**src/rtl/axi_lite_uart_pkg.sv**
```systemverilog
// Shared constants for the AXI-Lite UART register front end: register offsets,
// IRQ bit indices, AXI response codes and CTRL field positions.
package axi_lite_uart_pkg;

  localparam logic [4:0] RegTxData   = 5'h00;
  localparam logic [4:0] RegRxData   = 5'h04;
  localparam logic [4:0] RegCtrl     = 5'h08;
  localparam logic [4:0] RegStatus   = 5'h0C;
  localparam logic [4:0] RegIrqEn    = 5'h10;
  localparam logic [4:0] RegIrqStat  = 5'h14;
  localparam logic [4:0] RegRxThresh = 5'h18;

  localparam int unsigned IrqRxThresh  = 0;
  localparam int unsigned IrqTxEmpty   = 1;
  localparam int unsigned IrqRxOvf     = 2;
  localparam int unsigned IrqRxErr     = 3;
  localparam int unsigned IrqRxTimeout = 4;
  localparam int unsigned NumIrq       = 5;

  typedef enum logic [1:0] {
    RespOkay   = 2'b00,
    RespExOkay = 2'b01,
    RespSlvErr = 2'b10,
    RespDecErr = 2'b11
  } axi_resp_e;

  localparam int unsigned CtrlBaudLsb   = 0;
  localparam int unsigned CtrlParityLsb = 4;
  localparam int unsigned CtrlTxEn      = 6;
  localparam int unsigned CtrlRxEn      = 7;
  localparam int unsigned CtrlTxFlush   = 8;
  localparam int unsigned CtrlRxFlush   = 9;
  localparam logic [7:0]  CtrlReset     = 8'hC0;

endpackage

```
**src/rtl/axi_lite_uart_ctrl_if.sv**
```systemverilog
// AXI4-Lite slave bus bundle for the UART register front end.
interface axi_lite_uart_ctrl_if #(
  parameter int unsigned ADDR_WIDTH = 16
);
  logic [ADDR_WIDTH-1:0] awaddr;
  logic                  awvalid;
  logic                  awready;
  logic [31:0]           wdata;
  logic [3:0]            wstrb;
  logic                  wvalid;
  logic                  wready;
  logic [1:0]            bresp;
  logic                  bvalid;
  logic                  bready;
  logic [ADDR_WIDTH-1:0] araddr;
  logic                  arvalid;
  logic                  arready;
  logic [31:0]           rdata;
  logic [1:0]            rresp;
  logic                  rvalid;
  logic                  rready;

  modport master (
    output awaddr, awvalid, wdata, wstrb, wvalid, bready, araddr, arvalid, rready,
    input  awready, wready, bresp, bvalid, arready, rdata, rresp, rvalid
  );

  modport slave (
    input  awaddr, awvalid, wdata, wstrb, wvalid, bready, araddr, arvalid, rready,
    output awready, wready, bresp, bvalid, arready, rdata, rresp, rvalid
  );
endinterface

```
**src/rtl/sync_fifo.sv**
```systemverilog
// First-word fall-through synchronous FIFO with level output and flush.
// A push on a full FIFO is accepted when a pop happens in the same cycle.
module sync_fifo #(
  parameter int unsigned WIDTH  = 8,
  parameter int unsigned AWIDTH = 5
) (
  input  logic              clk,
  input  logic              a_reset,
  input  logic              flush_i,
  input  logic              push_i,
  input  logic [WIDTH-1:0]  data_i,
  input  logic              pop_i,
  output logic [WIDTH-1:0]  data_o,
  output logic              empty_o,
  output logic              full_o,
  output logic [AWIDTH:0]   level_o
);
  localparam int unsigned Depth = 1 << AWIDTH;

  logic [WIDTH-1:0]  mem_q [Depth];
  logic [AWIDTH-1:0] wptr_q, rptr_q;
  logic [AWIDTH:0]   level_q;
  logic              do_push, do_pop;

  assign empty_o = (level_q == '0);
  assign full_o  = (level_q == (AWIDTH + 1)'(Depth));
  assign level_o = level_q;
  assign data_o  = mem_q[rptr_q];

  assign do_pop  = pop_i & ~empty_o;
  assign do_push = push_i & (~full_o | do_pop);

  always_ff @(posedge clk) begin
    if (a_reset || flush_i) begin
      wptr_q  <= '0;
      rptr_q  <= '0;
      level_q <= '0;
    end else begin
      if (do_push) wptr_q <= wptr_q + 1'b1;
      if (do_pop)  rptr_q <= rptr_q + 1'b1;
      level_q <= level_q + {{AWIDTH{1'b0}}, do_push} - {{AWIDTH{1'b0}}, do_pop};
    end
  end

  // Storage needs no reset; only the pointers define validity.
  always_ff @(posedge clk) begin
    if (do_push) mem_q[wptr_q] <= data_i;
  end
endmodule

```
**src/rtl/axi_lite_uart_ctrl.sv**
```systemverilog
// AXI4-Lite register front end for the UART: TX/RX FIFOs, sticky errors, IRQs.
// Optional RX idle timeout interrupt is built when UART_RX_TIMEOUT_EN is defined.
module axi_lite_uart_ctrl
  import axi_lite_uart_pkg::*;
#(
  parameter int unsigned ADDR_WIDTH       = 16,
  parameter int unsigned FIFO_AWIDTH      = 5,
  parameter int unsigned RX_TIMEOUT_TICKS = 32
) (
  input  logic                 clk,
  input  logic                 a_reset,
  axi_lite_uart_ctrl_if.slave  s_axi,
  output logic [3:0]           baud_sel,
  output logic [1:0]           parity,
  input  logic                 baud_tick,
  output logic [7:0]           tx_data,
  output logic                 tx_valid,
  input  logic                 tx_ready,
  input  logic [7:0]           rx_data,
  input  logic                 rx_valid,
  input  logic                 rx_perr,
  input  logic                 rx_ferr,
  output logic                 uart_interrupt
);
  logic [ADDR_WIDTH-1:0] waddr, raddr;
  logic [4:0]            woff, roff;
  logic                  wr_hs, rd_hs;

  logic [7:0]            ctrl_q;
  logic [NumIrq-1:0]     irq_en_q;
  logic [7:0]            rx_thresh_q;
  logic                  ovf_q, err_q, irq_q;
  logic                  bvalid_q, rvalid_q;
  logic [1:0]            bresp_q, rresp_q, wresp, rresp_d;
  logic [31:0]           rdata_q, rdata_d;

  logic [7:0]            tx_rdata;
  logic [9:0]            rx_rdata;
  logic                  tx_empty, tx_full, rx_empty, rx_full;
  logic [FIFO_AWIDTH:0]  tx_level, rx_level;
  logic                  tx_push_req, tx_pop, tx_drop, tx_flush;
  logic                  rx_push, rx_pop, rx_flush, rx_ovf_set, rx_err_set;
  logic [NumIrq-1:0]     irq_raw, irq_w1c;
  logic                  to_flag;

  assign waddr = s_axi.awaddr;
  assign raddr = s_axi.araddr;
  assign woff  = waddr[4:0];
  assign roff  = raddr[4:0];

  assign wr_hs = ~a_reset & s_axi.awvalid & s_axi.wvalid & ~bvalid_q;
  assign rd_hs = ~a_reset & s_axi.arvalid & ~rvalid_q;

  assign s_axi.awready = wr_hs;
  assign s_axi.wready  = wr_hs;
  assign s_axi.arready = rd_hs;
  assign s_axi.bvalid  = bvalid_q;
  assign s_axi.bresp   = bresp_q;
  assign s_axi.rvalid  = rvalid_q;
  assign s_axi.rresp   = rresp_q;
  assign s_axi.rdata   = rdata_q;

  assign baud_sel       = ctrl_q[CtrlBaudLsb +: 4];
  assign parity         = ctrl_q[CtrlParityLsb +: 2];
  assign tx_data        = tx_rdata;
  assign tx_valid       = ctrl_q[CtrlTxEn] & ~tx_empty;
  assign uart_interrupt = irq_q;

  assign tx_push_req = wr_hs & (woff == RegTxData) & s_axi.wstrb[0];
  assign tx_pop      = tx_valid & tx_ready;
  assign tx_drop     = tx_push_req & tx_full & ~tx_pop;
  assign tx_flush    = wr_hs & (woff == RegCtrl) & s_axi.wstrb[1] & s_axi.wdata[CtrlTxFlush];
  assign rx_flush    = wr_hs & (woff == RegCtrl) & s_axi.wstrb[1] & s_axi.wdata[CtrlRxFlush];

  assign rx_push    = rx_valid & ctrl_q[CtrlRxEn];
  assign rx_pop     = rd_hs & (roff == RegRxData) & ~rx_empty;
  assign rx_ovf_set = rx_push & rx_full & ~rx_pop;
  assign rx_err_set = rx_push & (rx_perr | rx_ferr);

  assign irq_w1c = (wr_hs && woff == RegIrqStat && s_axi.wstrb[0]) ?
                   s_axi.wdata[NumIrq-1:0] : '0;

  sync_fifo #(.WIDTH(8), .AWIDTH(FIFO_AWIDTH)) u_tx_fifo (
    .clk     (clk),
    .a_reset (a_reset),
    .flush_i (tx_flush),
    .push_i  (tx_push_req),
    .data_i  (s_axi.wdata[7:0]),
    .pop_i   (tx_pop),
    .data_o  (tx_rdata),
    .empty_o (tx_empty),
    .full_o  (tx_full),
    .level_o (tx_level)
  );

  sync_fifo #(.WIDTH(10), .AWIDTH(FIFO_AWIDTH)) u_rx_fifo (
    .clk     (clk),
    .a_reset (a_reset),
    .flush_i (rx_flush),
    .push_i  (rx_push),
    .data_i  ({rx_ferr, rx_perr, rx_data}),
    .pop_i   (rx_pop),
    .data_o  (rx_rdata),
    .empty_o (rx_empty),
    .full_o  (rx_full),
    .level_o (rx_level)
  );

  always_comb begin
    irq_raw               = '0;
    irq_raw[IrqRxThresh]  = (rx_thresh_q != 8'd0) && (8'(rx_level) >= rx_thresh_q);
    irq_raw[IrqTxEmpty]   = tx_empty;
    irq_raw[IrqRxOvf]     = ovf_q;
    irq_raw[IrqRxErr]     = err_q;
    irq_raw[IrqRxTimeout] = to_flag;
  end

  always_comb begin
    wresp = RespOkay;
    case (woff)
      RegTxData:   if (tx_drop) wresp = RespSlvErr;
      RegRxData, RegCtrl, RegStatus, RegIrqEn, RegIrqStat, RegRxThresh: ;
      default:     wresp = RespDecErr;
    endcase
  end

  always_comb begin
    rdata_d = '0;
    rresp_d = RespOkay;
    case (roff)
      RegTxData:   ;
      RegRxData: begin
        if (rx_empty) rresp_d = RespSlvErr;
        else          rdata_d = {22'd0, rx_rdata};
      end
      RegCtrl:     rdata_d = {24'd0, ctrl_q};
      RegStatus:   rdata_d = {8'd0, 8'(rx_level), 8'(tx_level), 4'd0,
                              rx_full, rx_empty, tx_full, tx_empty};
      RegIrqEn:    rdata_d = {{(32 - NumIrq){1'b0}}, irq_en_q};
      RegIrqStat:  rdata_d = {{(32 - NumIrq){1'b0}}, irq_raw};
      RegRxThresh: rdata_d = {24'd0, rx_thresh_q};
      default:     rresp_d = RespDecErr;
    endcase
  end

  always_ff @(posedge clk) begin
    if (a_reset) begin
      ctrl_q      <= CtrlReset;
      irq_en_q    <= '0;
      rx_thresh_q <= '0;
      ovf_q       <= 1'b0;
      err_q       <= 1'b0;
      irq_q       <= 1'b0;
      bvalid_q    <= 1'b0;
      bresp_q     <= RespOkay;
      rvalid_q    <= 1'b0;
      rresp_q     <= RespOkay;
      rdata_q     <= '0;
    end else begin
      if (wr_hs) begin
        bvalid_q <= 1'b1;
        bresp_q  <= wresp;
        if (s_axi.wstrb[0]) begin
          case (woff)
            RegCtrl:     ctrl_q      <= s_axi.wdata[7:0];
            RegIrqEn:    irq_en_q    <= s_axi.wdata[NumIrq-1:0];
            RegRxThresh: rx_thresh_q <= s_axi.wdata[7:0];
            default:     ;
          endcase
        end
      end else if (s_axi.bready) begin
        bvalid_q <= 1'b0;
      end

      if (rd_hs) begin
        rvalid_q <= 1'b1;
        rdata_q  <= rdata_d;
        rresp_q  <= rresp_d;
      end else if (s_axi.rready) begin
        rvalid_q <= 1'b0;
      end

      // Set has priority over a same-cycle write-1-to-clear.
      ovf_q <= rx_ovf_set | (ovf_q & ~irq_w1c[IrqRxOvf]);
      err_q <= rx_err_set | (err_q & ~irq_w1c[IrqRxErr]);
      irq_q <= |(irq_raw & irq_en_q);
    end
  end

`ifdef UART_RX_TIMEOUT_EN
  localparam int unsigned ToW = $clog2(RX_TIMEOUT_TICKS + 1);

  logic [ToW-1:0] to_cnt_q;
  logic           to_q, to_clr, to_adv, to_set;

  assign to_clr  = rx_push | rx_pop | rx_flush;
  assign to_adv  = baud_tick & ~rx_empty & (to_cnt_q != ToW'(RX_TIMEOUT_TICKS));
  assign to_set  = ~to_clr & to_adv & (to_cnt_q == ToW'(RX_TIMEOUT_TICKS - 1));
  assign to_flag = to_q;

  always_ff @(posedge clk) begin
    if (a_reset) begin
      to_cnt_q <= '0;
      to_q     <= 1'b0;
    end else begin
      if (to_clr)      to_cnt_q <= '0;
      else if (to_adv) to_cnt_q <= to_cnt_q + 1'b1;
      to_q <= to_set | (to_q & ~irq_w1c[IrqRxTimeout]);
    end
  end
`else
  logic unused_timeout;
  assign to_flag        = 1'b0;
  assign unused_timeout = baud_tick | (RX_TIMEOUT_TICKS == 0);
`endif

  logic unused_bits;
  assign unused_bits = ^{waddr[ADDR_WIDTH-1:5], raddr[ADDR_WIDTH-1:5],
                         s_axi.wdata[31:10], s_axi.wstrb[3:2]};
endmodule

```
**src/flat_wrapper.sv**
```systemverilog
// flat-port wrapper written by rule: the top's interface ports become plain ports
module axi_lite_uart_ctrl_flat import axi_lite_uart_pkg::*;
#(
  parameter int unsigned ADDR_WIDTH       = 16,
  parameter int unsigned FIFO_AWIDTH      = 5,
  parameter int unsigned RX_TIMEOUT_TICKS = 32
)
  (clk, a_reset, baud_sel, parity, baud_tick, tx_data, tx_valid, tx_ready, rx_data, rx_valid, rx_perr, rx_ferr, uart_interrupt, s_axi_awaddr, s_axi_awvalid, s_axi_wdata, s_axi_wstrb, s_axi_wvalid, s_axi_bready, s_axi_araddr, s_axi_arvalid, s_axi_rready, s_axi_awready, s_axi_wready, s_axi_bresp, s_axi_bvalid, s_axi_arready, s_axi_rdata, s_axi_rresp, s_axi_rvalid);
  axi_lite_uart_ctrl_if #(.ADDR_WIDTH(ADDR_WIDTH)) s_axi_i ();
  input  logic clk;
  input  logic a_reset;
  output logic [3:0] baud_sel;
  output logic [1:0] parity;
  input  logic baud_tick;
  output logic [7:0] tx_data;
  output logic tx_valid;
  input  logic tx_ready;
  input  logic [7:0] rx_data;
  input  logic rx_valid;
  input  logic rx_perr;
  input  logic rx_ferr;
  output logic uart_interrupt;
  input wire logic [$bits(s_axi_i.awaddr)-1:0] s_axi_awaddr;
  input wire logic [$bits(s_axi_i.awvalid)-1:0] s_axi_awvalid;
  input wire logic [$bits(s_axi_i.wdata)-1:0] s_axi_wdata;
  input wire logic [$bits(s_axi_i.wstrb)-1:0] s_axi_wstrb;
  input wire logic [$bits(s_axi_i.wvalid)-1:0] s_axi_wvalid;
  input wire logic [$bits(s_axi_i.bready)-1:0] s_axi_bready;
  input wire logic [$bits(s_axi_i.araddr)-1:0] s_axi_araddr;
  input wire logic [$bits(s_axi_i.arvalid)-1:0] s_axi_arvalid;
  input wire logic [$bits(s_axi_i.rready)-1:0] s_axi_rready;
  output wire logic [$bits(s_axi_i.awready)-1:0] s_axi_awready;
  output wire logic [$bits(s_axi_i.wready)-1:0] s_axi_wready;
  output wire logic [$bits(s_axi_i.bresp)-1:0] s_axi_bresp;
  output wire logic [$bits(s_axi_i.bvalid)-1:0] s_axi_bvalid;
  output wire logic [$bits(s_axi_i.arready)-1:0] s_axi_arready;
  output wire logic [$bits(s_axi_i.rdata)-1:0] s_axi_rdata;
  output wire logic [$bits(s_axi_i.rresp)-1:0] s_axi_rresp;
  output wire logic [$bits(s_axi_i.rvalid)-1:0] s_axi_rvalid;
  assign s_axi_i.awaddr = s_axi_awaddr;
  assign s_axi_i.awvalid = s_axi_awvalid;
  assign s_axi_i.wdata = s_axi_wdata;
  assign s_axi_i.wstrb = s_axi_wstrb;
  assign s_axi_i.wvalid = s_axi_wvalid;
  assign s_axi_i.bready = s_axi_bready;
  assign s_axi_i.araddr = s_axi_araddr;
  assign s_axi_i.arvalid = s_axi_arvalid;
  assign s_axi_i.rready = s_axi_rready;
  assign s_axi_awready = s_axi_i.awready;
  assign s_axi_wready = s_axi_i.wready;
  assign s_axi_bresp = s_axi_i.bresp;
  assign s_axi_bvalid = s_axi_i.bvalid;
  assign s_axi_arready = s_axi_i.arready;
  assign s_axi_rdata = s_axi_i.rdata;
  assign s_axi_rresp = s_axi_i.rresp;
  assign s_axi_rvalid = s_axi_i.rvalid;
  axi_lite_uart_ctrl #(.ADDR_WIDTH(ADDR_WIDTH), .FIFO_AWIDTH(FIFO_AWIDTH), .RX_TIMEOUT_TICKS(RX_TIMEOUT_TICKS)) u_core (.clk(clk), .a_reset(a_reset), .s_axi(s_axi_i), .baud_sel(baud_sel), .parity(parity), .baud_tick(baud_tick), .tx_data(tx_data), .tx_valid(tx_valid), .tx_ready(tx_ready), .rx_data(rx_data), .rx_valid(rx_valid), .rx_perr(rx_perr), .rx_ferr(rx_ferr), .uart_interrupt(uart_interrupt));
endmodule
```
**config.mk**
```make
export PLATFORM = ihp-sg13g2
export DESIGN_NAME = axi_lite_uart_ctrl_flat
export DESIGN_NICKNAME = d
export VERILOG_FILES = /design/src/rtl/axi_lite_uart_pkg.sv /design/src/rtl/axi_lite_uart_ctrl_if.sv /design/src/rtl/sync_fifo.sv /design/src/rtl/axi_lite_uart_ctrl.sv /design/src/flat_wrapper.sv
export SDC_FILE = /design/constraint.sdc
export NUM_CORES = 1
export LEC_CHECK = 0
export BUFFER_PORTS_ARGS = -buffer_cell sg13g2_buf_2
export CORE_ASPECT_RATIO = 1.25
export CORE_UTILIZATION = 36
export DETAILED_ROUTE_END_ITERATION = 8
export GPL_TIMING_DRIVEN = 0
export PLACE_DENSITY = 0.52
export SLEW_MARGIN = 5
export SYNTH_ARGS = -nofsm -noshare
export SYNTH_HDL_FRONTEND = slang
export SYNTH_SLANG_ARGS = --single-unit
```
**constraint.sdc**
```tcl
create_clock -name clk -period 2 [get_ports clk]
set_input_delay 0.1 -clock clk [delete_from_list [all_inputs] [get_ports clk]]
set_output_delay 0.1 -clock clk [all_outputs]
set_load 0.02 [all_outputs]
```
* Word-level counts from Yosys, hierarchy flattened
Memories as Yosys holds them, arrays and structs flattened. A register that Yosys moved wholly into a read port is not among the register bits.
Index checks and enable logic that the tools add are counted.
** Storage, ports and cells
- Logic and storage cells :: 123
- Register bits :: 94
- Output and inout bits :: 57
- Bits in writable memories :: 576
- Memories kept :: 2
** Operators by class
- Add/sub/neg operators :: 8
- $lt $le $gt $ge :: 1
- Reduce and logical (&&, ||, !) cells :: 18
- Bitwise operators :: 44
- Eq/ne operators :: 14
- Muxes and demuxes :: 19
** Memories
- u_core.u_rx_fifo.mem_q :: words 32, width 10, read ports 1, clocked after memory_dff 1, write ports 1, RTL line sync_fifo.sv:20 : logic [WIDTH-1:0] mem_q [Depth];
- u_core.u_tx_fifo.mem_q :: words 32, width 8, read ports 1, clocked after memory_dff 1, write ports 1, RTL line sync_fifo.sv:20
** Operator list (count)
- $pmux 32 s6 :: 1
- $eq 5x5->1 const B :: 6
- $and 1x1->1 :: 27
- $add 5x1->5 const B :: 4
- $eq 5x4->1 const B :: 4
- $mux 5 :: 4
- $add 6x1->6 :: 2
- $eq 6x6->1 const B :: 2
- $logic_not 6->1 :: 2
- $reduce_or 6->1 :: 2
- $sub 6x1->6 :: 2
- $not 1->1 :: 11
- $eq 5x3->1 const B :: 2
- $logic_not 5->1 :: 2
- $mux 10 :: 1
- $reduce_and 3->1 :: 3
- $ge 6x8->1 :: 1
- $mux 1 :: 8
- $pmux 2 s2 :: 2
- $reduce_bool 8->1 :: 1
- $and 4x5->5 :: 1
- $or 1x1->1 :: 5
- $reduce_or 5->1 :: 1
- $mux 2 :: 2
- other kinds (4) :: 8

* Longest topological paths before layout
Gate-level depths: netlist of the first run.
- Depth after elaboration :: 10
- Depth in mapped cells :: 12
- Mapped depth without buffers :: 7

* By module
From an unflattened synthesis of the first run, not the netlist that was laid out.
** Second synthesis, totals
- Cell total of the unflattened synthesis :: 2520
- Area, all modules :: 59908.3 µm²
** Modules (own cells, without submodules)
- sync_fifo (u_core.u_rx_fifo) :: cells an instance 1261, area an instance 30419.9 µm², sequential area each 16705.2 µm², instances 1
- sync_fifo (u_core.u_tx_fifo) :: cells an instance 943, area an instance 24544.8 µm², sequential area each 13569.9 µm², instances 1
- axi_lite_uart_ctrl :: cells an instance 316, area an instance 4943.6 µm², sequential area each 2449.4 µm², instances 1

* Worst setup path before layout of the first run
Ideal clock, no wire load.
- Path type :: reg-to-reg
- From :: reg u_core.bvalid_q, in the netlist u_core.s_axi.bvalid
- To :: mem u_core.u_tx_fifo.mem_q[22][0], in the netlist u_core.u_tx_fifo.mem_q[11][0]
- Path buffers :: 5
- Cell stages (with the launch flop) :: 12
- Arrival :: 1411 ps
- Required time :: 1878 ps
- Path slack :: 467 ps
- Clock period less this slack :: 1533 ps
- Cells stage by stage :: dfrbpq_1 -> nand2b_1 -> nor4_2 -> buf_8 -> and3_2 -> buf_8 -> nand2_2 -> buf_8 -> buf_16 -> nor3_2 -> buf_8 -> mux2_1
** Between the ends
- Longest elaborated chain between the ends :: 7
** Ends and longest elaborated chain
- start: declaration :: RTL line axi_lite_uart_ctrl.sv:33 : logic bvalid_q, rvalid_q;
- start signal: assignment :: RTL line axi_lite_uart_ctrl.sv:154 : bvalid_q <= 1'b0;
- start signal: assignment :: RTL line axi_lite_uart_ctrl.sv:161 : bvalid_q <= 1'b1;
- start signal: assignment :: RTL line axi_lite_uart_ctrl.sv:172 : bvalid_q <= 1'b0;
- $not 1->1 :: RTL line axi_lite_uart_ctrl.sv:51 : assign wr_hs = ~a_reset & s_axi.awvalid & s_axi.wvalid & ~bvalid_q;
- $and 1x1->1 :: RTL line axi_lite_uart_ctrl.sv:51
- $and 1x1->1 (2 in series) :: RTL line axi_lite_uart_ctrl.sv:69 : assign tx_push_req = wr_hs & (woff == RegTxData) & s_axi.wstrb[0];
- $and 1x1->1 :: RTL line sync_fifo.sv:31 : assign do_push = push_i & (~full_o | do_pop);
- $mux 1 :: RTL line sync_fifo.sv:47 : if (do_push) mem_q[wptr_q] <= data_i;
- $mux 1 (implied by the code) :: RTL line sync_fifo.sv:47
- end: declaration :: RTL line sync_fifo.sv:20
Every way passes these cells.

* Final worst setup path of the first run
- From :: in a_reset
- To :: mem u_core.u_tx_fifo.mem_q[34][7], in the netlist u_core.u_tx_fifo.mem_q[17][7]
** Between the ends
- Longest elaborated chain between the ends :: 9
** Ends and longest elaborated chain
- start: declaration :: RTL line flat_wrapper.sv:11 : input logic a_reset;
- $not 1->1 :: RTL line axi_lite_uart_ctrl.sv:51
- $and 1x1->1 (3 in series) :: RTL line axi_lite_uart_ctrl.sv:51
- $and 1x1->1 (2 in series) :: RTL line axi_lite_uart_ctrl.sv:69
- $and 1x1->1 :: RTL line sync_fifo.sv:31
- $mux 1 :: RTL line sync_fifo.sv:47
- $mux 1 (implied by the code) :: RTL line sync_fifo.sv:47
Every way passes these cells.

==> results of run 1 <==
[worst reg2reg max path, stage delays in order, from the launching register on]
cell	delay [ps]
sg13g2_dfrbpq_2	190
sg13g2_nor2b_2	50
sg13g2_buf_4	120
sg13g2_nand2b_2	60
sg13g2_buf_8	80
sg13g2_buf_4	100
sg13g2_inv_4	40
sg13g2_buf_4	120
sg13g2_a21oi_2	110
sg13g2_nor3_2	140
sg13g2_buf_8	120
sg13g2_nand3_1	80
sg13g2_buf_2	170
sg13g2_buf_2	250
sg13g2_mux2_1	190
[cell type report]
| type | instances | area [um2] | share of cell area, % |
|---|---|---|---|
| Timing Repair Buffer | 232 | 2690 | 3.77 |
| Buffer | 305 | 3370 | 4.72 |
| Clock inverter | 1 | 10.9 | 0.0152 |
| Clock buffer | 113 | 5130 | 7.17 |
| Tie cell | 680 | 4940 | 6.91 |
| Inverter | 39 | 218 | 0.305 |
| Sequential cell | 668 | 32700 | 45.8 |
| Multi-Input combinational cell | 1291 | 22400 | 31.3 |
[repair_timing]
action	CTS	global route
endpoints found under the setup margin	321	256
resized for setup	154	39
cloned	0	0
pin swaps	8	16
hold buffers	10	0
setup buffers	1	3
hold endpoints to repair	21	0
[stage by stage]
step / hold WS, ps / instances / power [mW] / utilization [%] / setup WS [ps]
finish: 46.6 / 3329 / 33.7 / 44.5 / 38.8
global route: 18.8 / 3329 / 34.5 / 44.5 / -15.6
CTS: 17.0 / 3328 / 33.8 / 44.4 / 1.23
detailed placement: 252 / 3204 / 21.3 / 40.6 / -1500
global placement: 243 / 3048 / 21.2 / 39.9 / -225
floorplan: 181 / 2986 / 20.6 / - / 467
[state kept, by name, indices dropped and copies added (netlist names), 6 cells and up, named ones only]
register	flops
u_core.u_rx_fifo.mem_q	320
u_core.u_rx_fifo.level_o	6
u_core.rx_thresh_q	8
u_core.ctrl_q	8
u_core.u_tx_fifo.mem_q	256
u_core.s_axi.rdata	20
u_core.u_tx_fifo.level_o	6
[power groups by stage]
stage	Combinational, mW	Sequential (mW)	Clock, mW
after global routing	2.62	18.9	13.0
final	2.43	18.9	12.4
after floorplan	1.64	18.9	0
after detailed placement	2.32	19.0	0
after global placement	2.18	19.0	0
after CTS	2.37	18.9	12.5
[worst paths after layout]
kind,endpoint,slack (ps),cells past startpoint
setup / recovery,u_core.u_tx_fifo.mem_q[17][7],40,15
hold / removal,u_core.s_axi.rvalid,50,3
setup reg to reg,u_core.u_rx_fifo.mem_q[26][8],80,14
hold reg to reg,u_core.s_axi.rdata[21],300,2
[cell usage in the layout, fill, tap and decap left out, types with 7 or more instances in the layout]
master / synthesis / routed
sg13g2_a21oi_1: 43 / 42
sg13g2_a221oi_1: 21 / 21
sg13g2_a22oi_1: 39 / 39
sg13g2_and2_1: 19 / 19
sg13g2_and3_1: 7 / 7
sg13g2_and4_1: 12 / 12
sg13g2_buf_1: 171 / 247
sg13g2_buf_16: 2 / 121
sg13g2_buf_2: 56 / 137
sg13g2_buf_4: 54 / 75
sg13g2_buf_8: 25 / 60
sg13g2_dfrbpq_1: 668 / 665
sg13g2_dlygate4sd3_1: 0 / 10
sg13g2_inv_1: 38 / 38
sg13g2_mux2_1: 604 / 604
sg13g2_mux4_1: 157 / 157
sg13g2_nand2_1: 72 / 72
sg13g2_nand2_2: 10 / 10
sg13g2_nand2b_1: 28 / 28
sg13g2_nand3_1: 39 / 39
sg13g2_nand4_1: 25 / 25
sg13g2_nor2_1: 55 / 55
sg13g2_nor2b_1: 20 / 20
sg13g2_nor3_1: 21 / 21
sg13g2_nor3_2: 27 / 27
sg13g2_o21ai_1: 25 / 25
sg13g2_or2_1: 8 / 8
sg13g2_tiehi: 1 / 668
sg13g2_tielo: 1 / 12
sg13g2_xnor2_1: 14 / 14
sg13g2_xor2_1: 14 / 14
[logic make-up (layout without fill, tap and decap cells)]
| kind of cell | after synthesis | in the layout | synth area share (%) |
|---|---|---|---|
| AO/OA/AOI/OAI | 133 | 133 | 2.41 |
| XOR/XNOR | 28 | 28 | 0.694 |
| buffers and inverters | 347 | 690 | 5.86 |
| flip-flops | 668 | 668 | 55.9 |
| multiplexers | 761 | 761 | 28.9 |
| other | 2 | 680 | 0.0248 |
| AND/OR/NAND/NOR | 369 | 369 | 6.14 |
[routing by layer]
metal   part of all wire [%]  vias up
Metal1                     -    10400
Metal2                    58    10200
Metal3                    37      573
Metal4                   4.9       15
Metal5                  0.18        -
==> results.md, run 1 <==
- N_taps: 0
- Fraction of power consumed by the clock network: 36.8%
- Metal3 demand-to-capacity share in global routing: 13.4%
- DRT Pass-1 Iters: 5
- Share of power burned in combinational logic: 7.2%
- Post-route setup TNS: 0 ps
- Most frequently used flop master after synthesis: sg13g2_dfrbpq_1
- Cell with the largest stage delay on the worst path: sg13g2_dlygate4sd3_1
- Iteration-0 DRC count of the detailed router: 1411
- Worst setup path class: primary input to flop
- Core outline area: 161000 um2
- Average wire per standard cell: 44.2 um
- Total cell area at the placement stage: 65100 um2
- Crit path launch: a_reset
- Placed wire-length estimate: 115000 um
- First-pass GRT wire length: 204000 um
- Leakage Power: 6040 nW
- Most crowded layer after global routing: Metal2
- I/O pin count: 145
- Skew-Pair Late Insertion Delay: 350 ps
- Switching power share of the total: 16.8%
- Delay-heaviest family, CP: buffers and inverters
- H-Tree Level Count: 4
- Antenna Violating Nets Remaining: 0
- Metal3 wire len: 54500 um
- Fill cell count: 9114
- Maximum clock skew at final layout: 13.5 ps
- Leading cell types by count after synthesis: sg13g2_dfrbpq_1 (668), sg13g2_mux2_1 (604), sg13g2_buf_1 (171)
- Internal portion of total power: 28.1 mW
- Number of unique standard cell types used by synthesis: 42
- Total via count after detailed routing: 21200
- GRT Metal4 Usage: 0.918%
- Metal2 track demand over resource: 26.2%
- Outcome: finished, violations left
- Slew of the pin with the lowest slew margin: 440 ps
- Pins over their fanout limit: 1
- Relative slew slack: 82.4%
- WL final: 147000 um
- Total setup violations reported at the end of the flow: 0
- Crit path capture type: flop
- Post-synthesis average cell area: 25.4 um2
- Net switching power: 5.66 mW
- Critical path peak fanout: 8
- Vias in the first global route: 22100
- Die Height: 486 um
- Minimum clock period after layout: 1960 ps
- Number of synthesis warnings: 1
- Sequential group share of total power: 55.9%
- Data required time at the worst endpoint: 2230 ps
- Library cell occupying the most area in the post-synthesis netlist: sg13g2_dfrbpq_1
- Clock slew at reported path FFs: 20 ps
- Startpoint Class: primary input
- Maximum resistive drop on vdd: 0.00904 V
- Area growth syn-to-layout: 22.1%
- Root buffer cell: sg13g2_buf_16
- Pwr per Cell Area: 472 nW/um2
- Reg-to-reg critical path startpoint: u_core.s_axi.rvalid
- Number of buffers created by CTS: 101
- Grt total ovfl: 0
- Residual DRC count: 0
- Cell area after synthesis: 58500 um2
- FF+latch count, synth: 668
- Total global-route track usage: 9.83%
- Via density: 6.35
- Maximum number of pins on one net before global-route repair: 17
- Share of final-layout standard cells stronger than drive strength 1: 13.5%
- Maximum clock frequency: 0.510 GHz
- Delay contributed by the slowest stage of the critical path: 410 ps
- Count of maximum capacitance violations: 0
- Die boundary width: 396 um
- Most used cell along the critical path: sg13g2_buf_8
- Std cell rows: 118
- Share of the clock period used by the worst path after layout: 98.1%
- Min-delay worst type: primary input to flop
- Final count of pins violating max slew: 0
- Violated checks: fanout limit
- Net total in the final layout: 3406
- Wire length on Metal2: 85200 um
- Metal4 wire len: 7150 um
- Number of clock sinks: 668
- CTS tree: built
- Final RePlAce weighted congestion: 0.458
- Initial antenna violation count: 2
- Portion of synthesized cell area occupied by the leading cell type: 55.9%
- Final hold viol count: 0
- Fin area: 71500 um2
- Cell-by-cell trace of the critical path: dlygate4sd3_1 > buf_16 > nand2b_2 > nor4_2 > buf_8 > and3_2 > buf_8 > buf_2 > nand2_2 > buf_8 > buf_16 > buf_4 > nor3_2 > buf_8 > mux2_1
- CP Data Arrival Time: 2190 ps
- Proportion of synthesized chip area in sequential cells: 55.9%
- Hold Crit Start: s_axi_rready
- Area contributors post-synth: sg13g2_dfrbpq_1 (56%), sg13g2_mux2_1 (19%), sg13g2_mux4_1 (10%)
- Effective utilization at floorplan: 36.4%
- Maximum number of buffers from clock root to sink: 3
- Crit path buf inv count: 9
- Cell with the most instances after synthesis: sg13g2_dfrbpq_1
- Area of the die: 192000 um2
- Count of input and output buffers: 62
- Number of diodes: 0
- Cells after synthesis: 2308
Power figures use the tool's default switching activity.
==> run 2, diff against run 1 <==
--- a/config.mk
+++ b/config.mk
@@ -9,4 +9,5 @@
 export CORE_ASPECT_RATIO = 1.25
 export CORE_UTILIZATION = 36
+export CTS_CLUSTER_DIAMETER = 80
 export DETAILED_ROUTE_END_ITERATION = 8
 export GPL_TIMING_DRIVEN = 0
==> constraint.sdc (replaced) <==
create_clock -name clk -period 2 [get_ports clk]
set_input_delay 0.4 -clock clk [delete_from_list [all_inputs] [get_ports clk]]
set_output_delay 0.4 -clock clk [all_outputs]
set_load 0.02 [all_outputs]
==> run 2 against run 1 <==
  * The run ends with fanout limit, setup timing unresolved
  * Maximum frequency fell by 4.7%
  * Combinational power rose by 2%
  * Final cell count increased by 0.12%
  * Critical path type is now flop to output pin
  * Highest routed layer unchanged
==> results.md, run 2 (synthesized netlist as in run 1, its figures left out) <==
- Outcome: finished, violations left (unchanged)
- Violated checks: fanout limit, setup timing (was fanout limit)
- Number of buffers created by CTS: 102 (was 101)
- CP Data Arrival Time: 1660 ps (was 2190 ps)
- Area growth syn-to-layout: 22.5% (was 22.1%)
- Net switching power: 5.65 mW (was 5.66 mW)
- Cell with the largest stage delay on the worst path: sg13g2_mux4_1 (was sg13g2_dlygate4sd3_1)
- Min-delay worst type: primary input to flop (unchanged)
- Share of power burned in combinational logic: 7.3% (was 7.2%)
- Clock slew at reported path FFs: 20 ps (about the same)
- Maximum clock frequency: 0.486 GHz (was 0.510 GHz)
- Share of final-layout standard cells stronger than drive strength 1: 13.8% (was 13.5%)
- Leakage Power: 6030 nW (was 6040 nW)
- Register with the highest flop count: u_core.u_rx_fifo.mem_q (unchanged)
- WL final: 147000 um (about the same)
- Fin worst setup slack: -57.9 ps (was 38.8 ps)
- Final hold viol count: 0 (unchanged)
- Effective utilization at floorplan: 36.4% (unchanged)
- End of the worst hold path: u_core.s_axi.bvalid (was u_core.s_axi.rvalid)
- Fraction of power consumed by the clock network: 36.9% (was 36.8%)
- Std cell rows: 118 (unchanged)
- Data required time at the worst endpoint: 1600 ps (was 2230 ps)
- Die boundary width: 396 um (unchanged)
- Switching power share of the total: 16.7% (was 16.8%)
- Utilization after layout: 44.6% (was 44.5%)
- Iteration-0 DRC count of the detailed router: 1480 (was 1411)
- Flip-flop count of the largest register, all copies and words added: 320 (unchanged)
- First-pass GRT wire length: 203000 um (was 204000 um)
- Worst slack at placement: -1500 ps (unchanged)
- Die Height: 486 um (unchanged)
- Grt total ovfl: 0 (unchanged)
- Area of the die: 192000 um2 (unchanged)
- Worst setup path class: flop to output pin (was primary input to flop)
- Skew-Pair Late Insertion Delay: 350 ps (about the same)
- Root buffer cell: sg13g2_buf_16 (unchanged)
- Final RePlAce weighted congestion: 0.458 (unchanged)
- Maximum resistive drop on vdd: 0.0115 V (was 0.00904 V)
- Crit path buf inv count: 5 (was 9)
- Fill cell count: 9124 (was 9114)
- Antenna Violating Nets Remaining: 0 (unchanged)
- Core outline area: 161000 um2 (unchanged)
- H-Tree Level Count: 4 (unchanged)
- DRT Pass-1 Iters: 5 (unchanged)
- Count of maximum capacitance violations: 0 (unchanged)
- Endpoint of the most critical register-to-register path: u_core.u_rx_fifo.mem_q[19][2] (was u_core.u_rx_fifo.mem_q[26][8])
- Crit path capture type: output pin (was flop)
- Total setup violations reported at the end of the flow: 8 (was 0)
- Initial antenna violation count: 2 (unchanged)
- Metal4 wire len: 7220 um (was 7150 um)
- Slew of the pin with the lowest slew margin: 423 ps (was 440 ps)
- Via density: 6.32 (was 6.35)
- Fin area: 71700 um2 (was 71500 um2)
- Maximum number of pins on one net before global-route repair: 17 (unchanged)
- Vias in the first global route: 22000 (was 22100)
- Final count of pins violating max slew: 0 (unchanged)
- Net total in the final layout: 3406 (unchanged)
- Pwr per Cell Area: 472 nW/um2 (about the same)
- Total via count after detailed routing: 21100 (was 21200)
- Delay-heaviest family, CP: multiplexers (was buffers and inverters)
- Most used cell along the critical path: sg13g2_buf_16 (was sg13g2_buf_8)
- Cells on worst reg2reg path: 15 (was 14)
- R2r setup slk: 90 ps (was 80 ps)
- Wire length on Metal2: 84700 um (was 85200 um)
- Hold Crit Start: s_axi_bready (was s_axi_rready)
- Pins over their fanout limit: 1 (unchanged)
- Sequential group share of total power: 55.8% (was 55.9%)
- Cell count after placement: 3204 (unchanged)
- Share of the clock period used by the worst path after layout: 103% (was 98.1%)
- Maximum clock skew at final layout: 11.3 ps (was 13.5 ps)
- Reg-to-reg critical path startpoint: u_core.s_axi.rvalid (unchanged)
- Final std cells w/o fill: 3333 (was 3329)
- Most frequent standard cell in the layout excluding fill and tap cells: sg13g2_tiehi (unchanged)
- I/O pin count: 145 (unchanged)
- Total global-route track usage: 9.81% (was 9.83%)
- Number of clock sinks: 668 (unchanged)
- CTS tree: built (unchanged)
- Relative slew slack: 83.1% (was 82.4%)
- Count of input and output buffers: 62 (unchanged)
- Most frequent cells in the layout: sg13g2_tiehi (668), sg13g2_dfrbpq_1 (665), sg13g2_mux2_1 (602), sg13g2_buf_1 (248), sg13g2_mux4_1 (157) (was sg13g2_tiehi (668), sg13g2_dfrbpq_1 (665), sg13g2_mux2_1 (604), sg13g2_buf_1 (247), sg13g2_mux4_1 (157))
- Number of cells on the worst hold path: 2 (was 3)
- Minimum hold slack: 201 ps (was 46.6 ps)
- Critical path peak fanout: 8 (unchanged)
- Total cell area at the placement stage: 65100 um2 (unchanged)
- Setup repair after global routing missed its margin: yes
- Multi-input combinational cell area: 22400 um2 (about the same)
- Placed wire-length estimate: 115000 um (unchanged)
- Metal3 wire len: 54700 um (was 54500 um)
- Internal portion of total power: 28.2 mW (was 28.1 mW)
- Residual DRC count: 0 (unchanged)
- Storage element area: 32700 um2 (unchanged)
- Minimum clock period after layout: 2060 ps (was 1960 ps)
- N_taps: 0 (unchanged)
- Average wire per standard cell: 44.1 um (was 44.2 um)
- Delay contributed by the slowest stage of the critical path: 330 ps (was 410 ps)
- Maximum number of buffers from clock root to sink: 3 (unchanged)
- Cell-by-cell trace of the critical path: buf_8 > buf_16 > buf_16 > buf_16 > mux4_1 > mux4_1 > mux2_2 > buf_8 (was dlygate4sd3_1 > buf_16 > nand2b_2 > nor4_2 > buf_8 > and3_2 > buf_8 > buf_2 > nand2_2 > buf_8 > buf_16 > buf_4 > nor3_2 > buf_8 > mux2_1)
- Number of diodes: 0 (unchanged)
- Startpoint Class: flop (was primary input)
## run 2: cell types whose count changed in the layout (fill, tap and decap cells not counted), moves of 2 or more
cell,change
sg13g2_buf_2,+2
sg13g2_dlygate4sd3_1,-10
sg13g2_buf_8,+9
sg13g2_mux2_2,+2
sg13g2_mux2_1,-2
sg13g2_inv_1,+3
sg13g2_buf_4,-7
sg13g2_buf_16,+5
## run 2: metal layers
metal | vias to the layer above | GRT usage (%) | part of all wire [%]
Metal1 | 10400 | - | -
Metal2 | 10100 | 26.1 | 58
Metal3 | 539 | 13.4 | 37
Metal4 | 13 | 0.847 | 4.9
Metal5 | - | 0.0411 | 0.13
## run 2: power by group through the flow
| stage | Sequential, mW | Clock [mW] | Combinational (mW) |
|---|---|---|---|
| 4_1_cts | 18.9 | 12.6 | 2.46 |
| 6_report | 18.9 | 12.5 | 2.48 |
| 5_1_grt | 18.9 | 13.1 | 2.67 |
| 2_1_floorplan | 18.9 | 0 | 1.64 |
| 3_5_place_dp | 19.0 | 0 | 2.32 |
| 3_3_place_gp | 19.0 | 0 | 2.18 |
## run 2: worst register-to-register path: stages, from the launching register on
cell	delay, ps
sg13g2_dfrbpq_2	190
sg13g2_nor2b_2	50
sg13g2_buf_4	120
sg13g2_nand2b_2	60
sg13g2_buf_8	80
sg13g2_buf_4	100
sg13g2_inv_4	40
sg13g2_buf_4	120
sg13g2_a21oi_2	110
sg13g2_nor3_2	140
sg13g2_buf_8	120
sg13g2_buf_8	70
sg13g2_nand3_1	90
sg13g2_buf_4	130
sg13g2_buf_2	200
sg13g2_mux2_1	180
## run 2: worst max path at each step
stage	start	end	slack, ps	depth (start not counted)
6_report	flop	tx_data[2]	-60	8
5_1_grt	flop	tx_data[2]	-180	8
4_1_cts	flop	tx_data[2]	-130	8
3_5_place_dp	flop	u_core.s_axi.rdata[8]	-1500	12
3_3_place_gp	flop	u_core.s_axi.rdata[0]	-220	8
2_1_floorplan	a_reset	u_core.u_tx_fifo.mem_q[11][2]	220	12
## run 2: layout make-up
class / count / area share, %
timing repair buffer: 231 / 3.93
clock buffer: 114 / 7.18
inverter: 39 / 0.304
tie: 680 / 6.89
buffer: 305 / 4.77
clock inverter: 5 / 0.0481
sequential: 668 / 45.7
multi-input combinational: 1291 / 31.2
## run 2: through the flow
step / power [mW] / TNS (ps)
2_1_floorplan: 20.6 / 0
3_3_place_gp: 21.2 / -1800
3_5_place_dp: 21.3 / -223900
4_1_cts: 33.9 / -821
5_1_grt: 34.6 / -1380
6_report: 33.8 / -328
## run 2: repair_timing
action                     in CTS  in global routing
setup buffers                   9                  4
hold buffers                    0                  0
gates resized for setup       184                 33
setup endpoints to repair     325                258
pin swaps                       7                 14
==> run 3, diff against run 2 <==
- MAX_ROUTING_LAYER: not set -> Metal4
- SKIP_LAST_GASP: not set -> 1
==> run 3 against run 2 <==
  * The run still ends with fanout limit, setup timing unresolved
  * Die area unchanged
  * Maximum frequency up 0.24%
  * Sequential share of layout area about the same
  * Core utilization about the same
  * Sequential power about the same
  * Wire length about the same
  * Count of clock-buffer cells in the layout unchanged
  * Combinational power about the same
  * Clock power about the same
  * Global-route usage up 3.7 points
  * Clock skew up 3.1 ps
  * Final cell count unchanged
  * Highest routed layer is now Metal4
==> results.md, run 3 (synthesized netlist as in run 1, its figures left out) <==
- Total global-route track usage: 13.5% (was 9.81%)
- Leakage Power: 6030 nW (about the same)
- Core outline area: 161000 um2 (unchanged)
- Initial antenna violation count: 2 (unchanged)
- WL final: 147000 um (about the same)
- Worst slack at placement: -1500 ps (unchanged)
- Worst setup path class: flop to output pin (unchanged)
- Fill cell count: 9121 (was 9124)
- Most frequent standard cell in the layout excluding fill and tap cells: sg13g2_tiehi (unchanged)
- Final hold viol count: 0 (unchanged)
- Final std cells w/o fill: 3333 (unchanged)
- Net total in the final layout: 3406 (unchanged)
- Crit path capture type: output pin (unchanged)
- I/O pin count: 145 (unchanged)
- Maximum resistive drop on vdd: 0.0115 V (about the same)
- H-Tree Level Count: 4 (unchanged)
- Skew-Pair Late Insertion Delay: 350 ps (about the same)
- Final count of pins violating max slew: 0 (unchanged)
- Count of maximum capacitance violations: 0 (unchanged)
- Number of diodes: 0 (unchanged)
- Root buffer cell: sg13g2_buf_16 (unchanged)
- N_taps: 0 (unchanged)
- Iteration-0 DRC count of the detailed router: 1370 (was 1480)
- Cell count after placement: 3204 (unchanged)
- Number of clock sinks: 668 (unchanged)
- Via density: 6.32 (about the same)
- First-pass GRT wire length: 204000 um (was 203000 um)
- Pins over their fanout limit: 1 (unchanged)
- Average wire per standard cell: 44.1 um (about the same)
- Slew of the pin with the lowest slew margin: 464 ps (was 423 ps)
- DRT Pass-1 Iters: 4 (was 5)
- Relative slew slack: 81.5% (was 83.1%)
- Violated checks: fanout limit, setup timing (unchanged)
- Antenna Violating Nets Remaining: 0 (unchanged)
- Maximum clock frequency: 0.487 GHz (was 0.486 GHz)
- Maximum clock skew at final layout: 14.3 ps (was 11.3 ps)
- Total cell area at the placement stage: 65100 um2 (unchanged)
- Register with the highest flop count: u_core.u_rx_fifo.mem_q (unchanged)
- Share of the clock period used by the worst path after layout: 103% (about the same)
- Maximum number of buffers from clock root to sink: 3 (unchanged)
- Minimum clock period after layout: 2050 ps (was 2060 ps)
- Number of buffers created by CTS: 102 (unchanged)
- Storage element area: 32700 um2 (unchanged)
- Hold buffers post-CTS: 0 (unchanged)
- Std cell rows: 118 (unchanged)
- Grt total ovfl: 0 (unchanged)
- Setup repair after global routing missed its margin: yes (unchanged)
- Placed wire-length estimate: 115000 um (unchanged)
- Total via count after detailed routing: 21100 (about the same)
- Multi-input combinational cell area: 22400 um2 (unchanged)
- Die Height: 486 um (unchanged)
- Fin area: 71700 um2 (about the same)
- Vias in the first global route: 22200 (was 22000)
- CTS tree: built (unchanged)
- Count of input and output buffers: 62 (unchanged)
- Minimum hold slack: 201 ps (about the same)
- Residual DRC count: 0 (unchanged)
- Post-route setup TNS: -318 ps (was -328 ps)
- Effective utilization at floorplan: 36.4% (unchanged)
- Startpoint Class: flop (unchanged)
- Share of final-layout standard cells stronger than drive strength 1: 13.8% (about the same)
- CP Data Arrival Time: 1650 ps (was 1660 ps)
- Total setup violations reported at the end of the flow: 8 (unchanged)
- Min-delay worst type: primary input to flop (unchanged)
- Pwr per Cell Area: 471 nW/um2 (was 472 nW/um2)
- Final RePlAce weighted congestion: 0.561 (was 0.458)
- Critical path peak fanout: 8 (unchanged)
- Clock slew at reported path FFs: 20 ps (about the same)
- Area of the die: 192000 um2 (unchanged)
- Flip-flop count of the largest register, all copies and words added: 320 (unchanged)
- Fin worst setup slack: -52.9 ps (was -57.9 ps)
- Maximum number of pins on one net before global-route repair: 17 (unchanged)
- Die boundary width: 396 um (unchanged)
- Data required time at the worst endpoint: 1600 ps (about the same)
- Area growth syn-to-layout: 22.6% (was 22.5%)
- Outcome: finished, violations left (unchanged)
- Most frequent cells in the layout: sg13g2_tiehi (668), sg13g2_dfrbpq_1 (665), sg13g2_mux2_1 (602), sg13g2_buf_1 (246), sg13g2_mux4_1 (157) (was sg13g2_tiehi (668), sg13g2_dfrbpq_1 (665), sg13g2_mux2_1 (602), sg13g2_buf_1 (248), sg13g2_mux4_1 (157))
## run 3: final timing paths
kind,to,slack (ps),depth (start not counted),startpoint
setup / recovery,tx_data[3],-50,8,flop
setup reg to reg,u_core.u_rx_fifo.mem_q[2][1],60,16,u_core.s_axi.rvalid
hold / removal,u_core.s_axi.bvalid,200,2,s_axi_bready
hold reg to reg,u_core.s_axi.rdata[17],300,2,u_core.s_axi.rdata[17]
## run 3: worst max-delay path, cell delays in order (launching register included)
cell and delay (ps):
sg13g2_dfrbpq_2 190, sg13g2_buf_8 80, sg13g2_buf_16 80, sg13g2_buf_8 90, sg13g2_buf_16 90, sg13g2_mux4_1 330, sg13g2_mux4_1 220, sg13g2_mux2_1 140
sg13g2_buf_8 90
## run 3: stage by stage
stage | util (%) | power [mW]
6_report | 44.7 | 33.8
5_1_grt | 44.7 | 34.6
4_1_cts | 44.5 | 33.9
3_5_place_dp | 40.6 | 21.3
3_3_place_gp | 39.9 | 21.2
2_1_floorplan | - | 20.6
## run 3: power breakdown
part	total, mW	internal (mW)	switching, mW
Clock	12.5	8.24	4.22
Combinational	2.49	1.22	1.27
Sequential	18.9	18.7	0.163
## run 3: repair_timing
item                                   4_1_cts  5_1_grt
setup buffers                                9        6
endpoints found under the hold margin        0        0
cloned                                       0        0
gates resized for setup                    181       41
pin swaps                                    7       15
setup endpoints to repair                  325      255
## run 3: cell type report
class / count / share of cell area, %
clock buffer: 114 / 7.18
timing repair buffer: 232 / 4.02
buffer: 304 / 4.76
multi-input combinational: 1291 / 31.2
tie: 680 / 6.88
sequential: 668 / 45.6
inverter: 39 / 0.304
clock inverter: 5 / 0.0481
## run 3: metal layers
layer / wire (um) / GRT usage, %
Metal5: 0 / -
Metal4: 6680 / 0.860
Metal3: 54700 / 13.4
Metal2: 85500 / 26.2
